File: src/rtl/bytestream_defs.sv
// Constants shared by the bytestream FT232, UART and FIFO blocks.
package bytestream_defs;

  localparam int unsigned BS_WIDTH      = 8;
  localparam int unsigned OVF_CNT_WIDTH = 8;

  // Increment that holds at all-ones instead of wrapping.
  function automatic logic [OVF_CNT_WIDTH-1:0] sat_inc(input logic [OVF_CNT_WIDTH-1:0] v);
    return (&v) ? v : v + OVF_CNT_WIDTH'(1);
  endfunction

endpackage

File: src/rtl/bytestream_fifo_mem.sv
// Simple dual-port byte RAM: synchronous write, asynchronous read (LUTRAM).
module bytestream_fifo_mem
  import bytestream_defs::*;
#(
  parameter int unsigned DEPTH_LOG2 = 4
) (
  input  logic                  clk,
  input  logic                  we,
  input  logic [DEPTH_LOG2-1:0] waddr,
  input  logic [BS_WIDTH-1:0]   wdata,
  input  logic [DEPTH_LOG2-1:0] raddr,
  output logic [BS_WIDTH-1:0]   rdata
);

  localparam int unsigned DEPTH = 1 << DEPTH_LOG2;

  logic [BS_WIDTH-1:0] mem [DEPTH];

  always_ff @(posedge clk) begin
    if (we) mem[waddr] <= wdata;
  end

  assign rdata = mem[raddr];

endmodule

File: src/rtl/bytestream_fifo.sv
// Elastic byte buffer between a non-backpressured producer strobe and a
// valid/consume consumer; drops and counts bytes that arrive while full.
module bytestream_fifo
  import bytestream_defs::*;
#(
  parameter int unsigned DEPTH_LOG2   = 4,
  parameter int unsigned AFULL_THRESH = 12
) (
  input  logic                     clk,
  input  logic                     reset,
  input  logic [BS_WIDTH-1:0]      in_data,
  input  logic                     in_produce,
  output logic [BS_WIDTH-1:0]      out_data,
  output logic                     out_valid,
  input  logic                     out_consume,
  output logic [DEPTH_LOG2:0]      level,
  output logic                     almost_full,
  output logic                     overflow,
  output logic [OVF_CNT_WIDTH-1:0] overflow_count,
  input  logic                     overflow_clr
);

  localparam int unsigned PTR_W = DEPTH_LOG2 + 1;

  logic [PTR_W-1:0]    wr_ptr;
  logic [PTR_W-1:0]    rd_ptr;
  logic [BS_WIDTH-1:0] head;
  logic                empty_c;
  logic                full_c;
  logic                push_c;
  logic                pop_c;
  logic                drop_c;

  assign empty_c = (wr_ptr == rd_ptr);
  assign full_c  = (wr_ptr[DEPTH_LOG2-1:0] == rd_ptr[DEPTH_LOG2-1:0]) &&
                   (wr_ptr[DEPTH_LOG2] != rd_ptr[DEPTH_LOG2]);
  assign pop_c   = out_consume && !empty_c;
  assign push_c  = in_produce && (!full_c || pop_c);
  assign drop_c  = in_produce && full_c && !pop_c;

  // When full with a pop, the write lands on the head slot that is being read out this cycle.
  bytestream_fifo_mem #(
    .DEPTH_LOG2(DEPTH_LOG2)
  ) u_mem (
    .clk  (clk),
    .we   (push_c && reset),
    .waddr(wr_ptr[DEPTH_LOG2-1:0]),
    .wdata(in_data),
    .raddr(rd_ptr[DEPTH_LOG2-1:0]),
    .rdata(head)
  );

  always_ff @(posedge clk) begin
    if (!reset) begin
      wr_ptr <= '0;
      rd_ptr <= '0;
    end else begin
      if (push_c) wr_ptr <= wr_ptr + PTR_W'(1);
      if (pop_c)  rd_ptr <= rd_ptr + PTR_W'(1);
    end
  end

  // Set beats clear when a drop coincides with overflow_clr.
  always_ff @(posedge clk) begin
    if (!reset) begin
      overflow       <= 1'b0;
      overflow_count <= '0;
    end else if (drop_c) begin
      overflow       <= 1'b1;
      overflow_count <= overflow_clr ? OVF_CNT_WIDTH'(1) : sat_inc(overflow_count);
    end else if (overflow_clr) begin
      overflow       <= 1'b0;
      overflow_count <= '0;
    end
  end

  assign level       = wr_ptr - rd_ptr;
  assign almost_full = (level >= PTR_W'(AFULL_THRESH));
  assign out_valid   = !empty_c;
  assign out_data    = empty_c ? '0 : head;

endmodule

File: config.mk
export PLATFORM = asap7
export DESIGN_NAME = bytestream_fifo
export DESIGN_NICKNAME = d
export VERILOG_FILES = /design/src/rtl/bytestream_defs.sv /design/src/rtl/bytestream_fifo_mem.sv /design/src/rtl/bytestream_fifo.sv
export SDC_FILE = /design/constraint.sdc
export NUM_CORES = 1
export LEC_CHECK = 0
export BUFFER_PORTS_ARGS = -buffer_cell BUFx2_ASAP7_75t_R
export CAP_MARGIN = 20
export CELL_PAD_IN_SITES_DETAIL_PLACEMENT = 1
export CELL_PAD_IN_SITES_GLOBAL_PLACEMENT = 1
export CORE_AREA = 1.2 1.2 18.2 15
export CORNER = TC
export DETAILED_ROUTE_END_ITERATION = 10
export DIE_AREA = 0 0 19.4 16.2
export GPL_TIMING_DRIVEN = 0
export PLACE_DENSITY_LB_ADDON = 0.1
export SETUP_SLACK_MARGIN = 15.0
export SLEW_MARGIN = 20
export SYNTH_ARGS = -nofsm -noshare
export SYNTH_HDL_FRONTEND = slang
export SYNTH_SLANG_ARGS = --single-unit
File: constraint.sdc
# times in ps, capacitances in fF
create_clock -name clk -period 337 [get_ports clk]
set_input_delay 33.7 -clock clk [delete_from_list [all_inputs] [get_ports clk]]
set_output_delay 33.7 -clock clk [all_outputs]
set_load 2 [all_outputs]
==> results.md, run 1 <==
* Synth top area cells: DFFHQNx1, NAND2x1, OA21x2
* # IOs at 37
* Final setup violation count at 28
* M3 usage at 20.6%
* Clk buf depth at 2
* CP Capture Type: output pin
* RSZ-0062 raised after global routing: yes
* Clock insertion delay at the later pin of the skew report at 86 ps
* Vias in the first global route at 7,745
* Unique masters post-synth at 35
* CTS Root Buffer Type: BUFx4
* Final hold vios at 0
* Drt first-iter violations at 158
* Pwr/cell area at 12,200 nW/um2
* Nets at 1,045
* GPL Wtd Cong at 0.589
* Worst clock skew at 5.48 ps
* TritonRoute pass-1 iters at 4
* Max-cap check violation count at 0
* Max-slew headroom at 70.7%
* Die height at 16.2 um
* Worst-path fanout max at 2
* Placed cells at 1,013
* Share of cells above drive strength 1 at 50.1%
* Clk sinks at 151
* Pre-CTS setup slack at 1.13 ps
* Largest net degree at the start of global routing at 17
* Antenna viol nets, final at 0
* Initial Util at 48.5%
* Fill count at 1,601
* Cell taking the most area after synthesis: DFFHQNx1
* Synth top area share at 39.6%
* Gr usage total at 10.6%
* P_leak at 170 nW
* Crit path buffers/inverters at 2
* M2 GRT Util at 26.7%
* Post-synth ARST share at 0%
* Critical path class: flip-flop to output pin
* CP top delay family: adder cells
* # diodes at 0
* Routed WL at 3040 um
* Fin crit period at 388 ps
* Slowest stage delay, CP at 59 ps
* H-tree lvl count at 4
* CP Cell Sequence: BUFx6f -> AND2x4 -> FAx1 -> MAJx2 -> MAJx2 -> XNOR2x2 -> AO31x2 -> BUFx6f
* Post-synth top flop: DFFHQNx1
* Synth Register Bits at 151
* # DRC at 0
* Data required time of the critical path at 303 ps
* DP Wirelength at 1970 um
* Die Wd at 19.4 um
* Syn_nets at 893
* Fmax at 2580 MHz
* Final worst-path cycle share at 115%
* Syn Area/Cell at 0.126 um2
* Worst IR Drop VDD at 3.73 mV
* GRT Max-Usage Layer: M2
* Avg WL per Cell at 2.66 um
* Startpoint Class: flip-flop
* Global-route wire length before repair at 4190 um
* Mapped Area at 111 um2
* Via density at 7.60
* Seq/Total Area, Yosys at 39.6%
* Crit-path slowest cell: DFFHQNx1
* Slew Viols, Final at 0
* CTS tree: built
* Total core area at 229 um2
* CTS clk-pin slew, worst paths at 16 ps
* Least-Margin Pin Slew at 93.8 ps
* M4 usage at 2.49%
* Status: finished with violations
* Row cnt at 50
* FF+latch area at 44.1 um2
* Die area at 314 um2
* Failing checks: negative setup slack
* Synth-to-layout area growth at 27.7%
* Cell count after synthesis at 879
* Synth warn at 1
* Fin cells at 1,144
* Total grt overflow at 0
* Port Buffers at 34
* Total CTS buffers at 17
* Vias at 8,692
* Multi-input logic area at 58.7 um2
* Hold Path Class: input port to flip-flop
* Final Worst Setup Slack at -50.8 ps
* Critical Path AT at 354 ps
[layer usage]
layer | wire length [um] | vias up
M3 | 1490 | 476
M7 | 0 | -
M2 | 1240 | 4923
M1 | - | 3252
M5 | 42 | 0
M6 | 0 | 0
M4 | 274 | 41
[layout make-up]
class,instances,area share (%)
sequential,151,31.0
clock buffer,25,4.22
clock inverter,7,0.626
buffer,74,7.52
inverter,85,2.74
multi-input combinational,570,41.4
tap,100,2.05
timing repair buffer,132,10.4
[per-stage QoR]
| stage | TNS, ps | instance area (um2) | hold slack (ps) | total power [mW] | utilization, % |
|---|---|---|---|---|---|
| after global placement | 0 | 117 | 62.0 | 1.03 | 50.9 |
| final | -560 | 142 | 3.07 | 1.73 | 62.0 |
| after floorplan | 0 | 111 | 41.9 | 0.965 | - |
| after detailed placement | 0 | 117 | 65.0 | 1.04 | 50.9 |
| after CTS | -504 | 129 | 0.544 | 1.69 | 56.2 |
| after global routing | -1214 | 142 | 0.400 | 1.77 | 62.0 |
[worst paths after layout]
kind | startpoint | end | slack (ps) | cells after the start
worst max register to register | rd_ptr[0] | overflow_count[5] | -10 | 10
worst min register to register | overflow_count[6] | overflow_count[6] | 65 | 1
worst min-delay path | in_data[4] | u_mem.mem[7][4] | 3 | 3
worst max-delay path | wr_ptr[0] | almost_full | -51 | 8
[synth_stat cells (all sizes together) (2+ instances only)]
cell    number
AND2        15
AND3         7
AND4        13
AND5         5
AO21        47
AOI211       3
BUF         74
DFFHQN     151
INV         85
MAJ          2
NAND2      185
NOR2         6
OA21       134
OA211       59
OAI21       12
OR2         14
OR3         17
OR4         26
OR5          6
XNOR2       10
XOR2         2
[flip-flops by register name (all words and copies together) (netlist names), named ones only]
signal          cells
u_mem.mem         128
rd_ptr              5
overflow_count      8
wr_ptr              5
overflow            1
[worst reg2reg max path: cells and delay by family, from the launching register on]
kind	cells	stage delay [ps]
and+or+nand+nor	3	132
buffers and inverters	5	105
AOI/OAI and AO/OA	1	18
xor gates and xnor gates	1	25
DFF	1	54
[power by group]
part / switching, mW / internal (mW) / total, mW
Clock: 0.230 / 0.390 / 0.620
Combinational: 0.202 / 0.257 / 0.459
Sequential: 0.0447 / 0.611 / 0.655
[cells in the final DEF, fill, tap and decap left out, drive strengths merged, types with 15 or more instances in the layout]
master,count
AND2,15
AO21,48
BUF,231
DFFHQN,151
INV,91
NAND2,185
OA21,134
OA211,59
OR3,17
OR4,26
[cells by family (layout without fill, tap and decap cells)]
group	Yosys count	after routing	share of synthesized area [%]
xor+xnor	12	12	1.76
buf+inv	159	323	9.45
simple gates	295	295	24.3
compound gates	259	260	24.5
fa+ha+maj	3	3	0.420
flops	151	151	39.6
[repair_timing]
action | CTS | global route
cloned | 0 | 16
setup endpoints to repair | 14 | 147
endpoints found under the hold margin | 55 | 1
pin swaps | 18 | 22
setup buffers | 10 | 54
resized for setup | 83 | 126
hold buffers | 18 | 1
Power figures use the tool's default switching activity.
==> run 2, diff against run 1 <==
--- a/config.mk
+++ b/config.mk
@@ -9,10 +9,10 @@
 export CAP_MARGIN = 20
 export CELL_PAD_IN_SITES_DETAIL_PLACEMENT = 1
 export CELL_PAD_IN_SITES_GLOBAL_PLACEMENT = 1
-export CORE_AREA = 1.2 1.2 18.2 15
+export CORE_AREA = 1.2 1.2 21.3 17.5
 export CORNER = TC
 export DETAILED_ROUTE_END_ITERATION = 10
-export DIE_AREA = 0 0 19.4 16.2
+export DIE_AREA = 0 0 22.5 18.7
 export GPL_TIMING_DRIVEN = 0
 export PLACE_DENSITY_LB_ADDON = 0.1
 export SETUP_SLACK_MARGIN = 15.0
==> results.md, run 2 (synthesis results as in run 1) <==
* Data required time of the critical path at 303 ps
* RSZ-0062 raised after global routing: yes
* Critical path class: flip-flop to output pin
* TritonRoute pass-1 iters at 4
* M3 usage at 17.5%
* Total grt overflow at 0
* Commonest non-fill, non-tap cells in the layout: NAND2x1, DFFHQNx1, OA21x2, INVx1, BUFx2
* Reg with most FFs: u_mem.mem
* R2R cell count at 9
* DP Wirelength at 2010 um
* Routed WL at 2950 um
* Vias in the first global route at 7,561
* Worst-path fanout max at 2
* Final worst-path cycle share at 115%
* Worst clock skew at 5.23 ps
* Max-cap check violation count at 0
* Cells on Worst Hold Path at 3
* Max-slew headroom at 73.2%
* Port Buffers at 34
* Multi-input logic area at 57.3 um2
* Fmax at 2580 MHz
* Critical Path AT at 353 ps
* Total CTS buffers at 17
* P_leak at 151 nW
* Worst reg2reg path startpoint: rd_ptr[0]
* Worst Hold Endpoint: u_mem.mem[7][4]
* CP Capture Type: output pin
* Slowest stage delay, CP at 57 ps
* Fin crit period at 387 ps
* Clock insertion delay at the later pin of the skew report at 87 ps
* Nets at 1,009
* Drt first-iter violations at 100
* Failing checks: negative setup slack
* Share of cells above drive strength 1 at 46.2%
* Via density at 7.23
* Largest regs: u_mem.mem: 128 flops, overflow_count: 8 flops
* Antenna viol nets, final at 0
* Clk buf depth at 2
* Crit-path slowest cell: DFFHQNx1
* Vias at 8,136
* CTS Root Buffer Type: BUFx4
* Reg2Reg Setup Slack at 13 ps
* H-tree lvl count at 4
* # IOs at 37
* WHS at 5.14 ps
* CTS clk-pin slew, worst paths at 16 ps
* Pwr/cell area at 12,400 nW/um2
* Gr usage total at 8.46%
* Status: finished with violations
* Final setup violation count at 13
* Startpoint Class: flip-flop
* # diodes at 0
* Final hold vios at 0
* Synth-to-layout area growth at 21.2%
* Initial Util at 34.8%
* CP Cell Sequence: BUFx6f -> AND2x4 -> FAx1 -> MAJx2 -> MAJx2 -> XNOR2x2 -> AO31x2 -> BUFx6f
* Setup total negative slack at -480 ps
* Leading cell type in the layout, fill and taps excluded: NAND2x1
* Die height at 18.7 um
* Reg-to-Reg End: overflow_count[5]
* Hold_sp: in_data[4]
* Final Worst Setup Slack at -49.9 ps
* Hold Path Class: input port to flip-flop
* Slew Viols, Final at 0
* GRT Max-Usage Layer: M2
* Fill count at 1,960
* M2 GRT Util at 20.0%
* Largest net degree at the start of global routing at 17
* Total core area at 319 um2
* Least-Margin Pin Slew at 85.7 ps
* GPL Wtd Cong at 0.562
* Global-route wire length before repair at 4310 um
* Worst IR Drop VDD at 3.66 mV
* CTS tree: built
* # DRC at 0
* FF+latch area at 44.1 um2
* Die area at 421 um2
* M4 usage at 2.18%
* Clk sinks at 151
* Die Wd at 22.5 um
* Avg WL per Cell at 2.62 um
* Row cnt at 59
* Max reg flops at 128
[run 2: changes by cell type in the layout (fill, tap and decap cells not counted), sizes merged]
cell / before / now
AO21: 48 / 47
BUF: 231 / 197
CKINVDC: 1 / 0
[run 2: final cells by class]
| cell class | instances | area share (%) |
|---|---|---|
| Buffer | 73 | 7.80 |
| Clock buffer | 26 | 3.85 |
| Clock inverter | 6 | 0.411 |
| Inverter | 85 | 2.86 |
| Multi-Input combinational cell | 569 | 42.5 |
| Sequential cell | 151 | 32.7 |
| Tap cell | 118 | 2.55 |
| Timing Repair Buffer | 98 | 7.29 |
[run 2: routing by layer]
metal  routed length, um  share of wire [%]
M5                    30                1.0
M3                  1460                 50
M7                     0                  0
M6                     0                  0
M4                   144                4.9
M2                  1310                 45
[run 2: worst max path at each step]
stage | from | to
floorplan | wr_ptr[0] | almost_full
CTS | wr_ptr[0] | almost_full
global route | wr_ptr[0] | almost_full
finish | wr_ptr[0] | almost_full
detailed placement | flip-flop | out_data[0]
global placement | flip-flop | out_data[0]
[run 2: power by group]
part           leakage (nW)  internal, mW  switching, mW  total [mW]
registers              33.3         0.611         0.0393       0.650
logic                   110         0.261          0.204       0.466
clock network          8.36         0.325          0.224       0.549
[run 2: what timing repair did]
action                                  CTS  global route
resized for setup                       105            59
hold buffers                             18             4
pin swaps                                18            22
cloned                                    2             4
hold endpoints to repair                 58             9
endpoints found under the setup margin   57           124
setup buffers                            19            19
[run 2: through the flow]
stage	instance area [um2]	worst slack [ps]	cells	util, %	power [mW]
final	135	-49.9	1126	42.2	1.66
after global routing	135	-63.0	1126	42.2	1.71
after CTS	130	-56.7	1101	40.6	1.64
after detailed placement	117	-5.84	1031	36.7	1.04
after global placement	117	-6.03	1031	36.7	1.04
after floorplan	111	42.7	879	-	0.965
[run 2: critical path: cells and delay by family (launching register included)]
kind                     cells  cell delay, ps
XOR/XNOR                     1              39
AO/OA/AOI/OAI                1              23
buffers and inverters        2              41
AND/OR/NAND/NOR              1              20
adder cells (fa/ha/maj)      3              85
flip-flops                   1              57
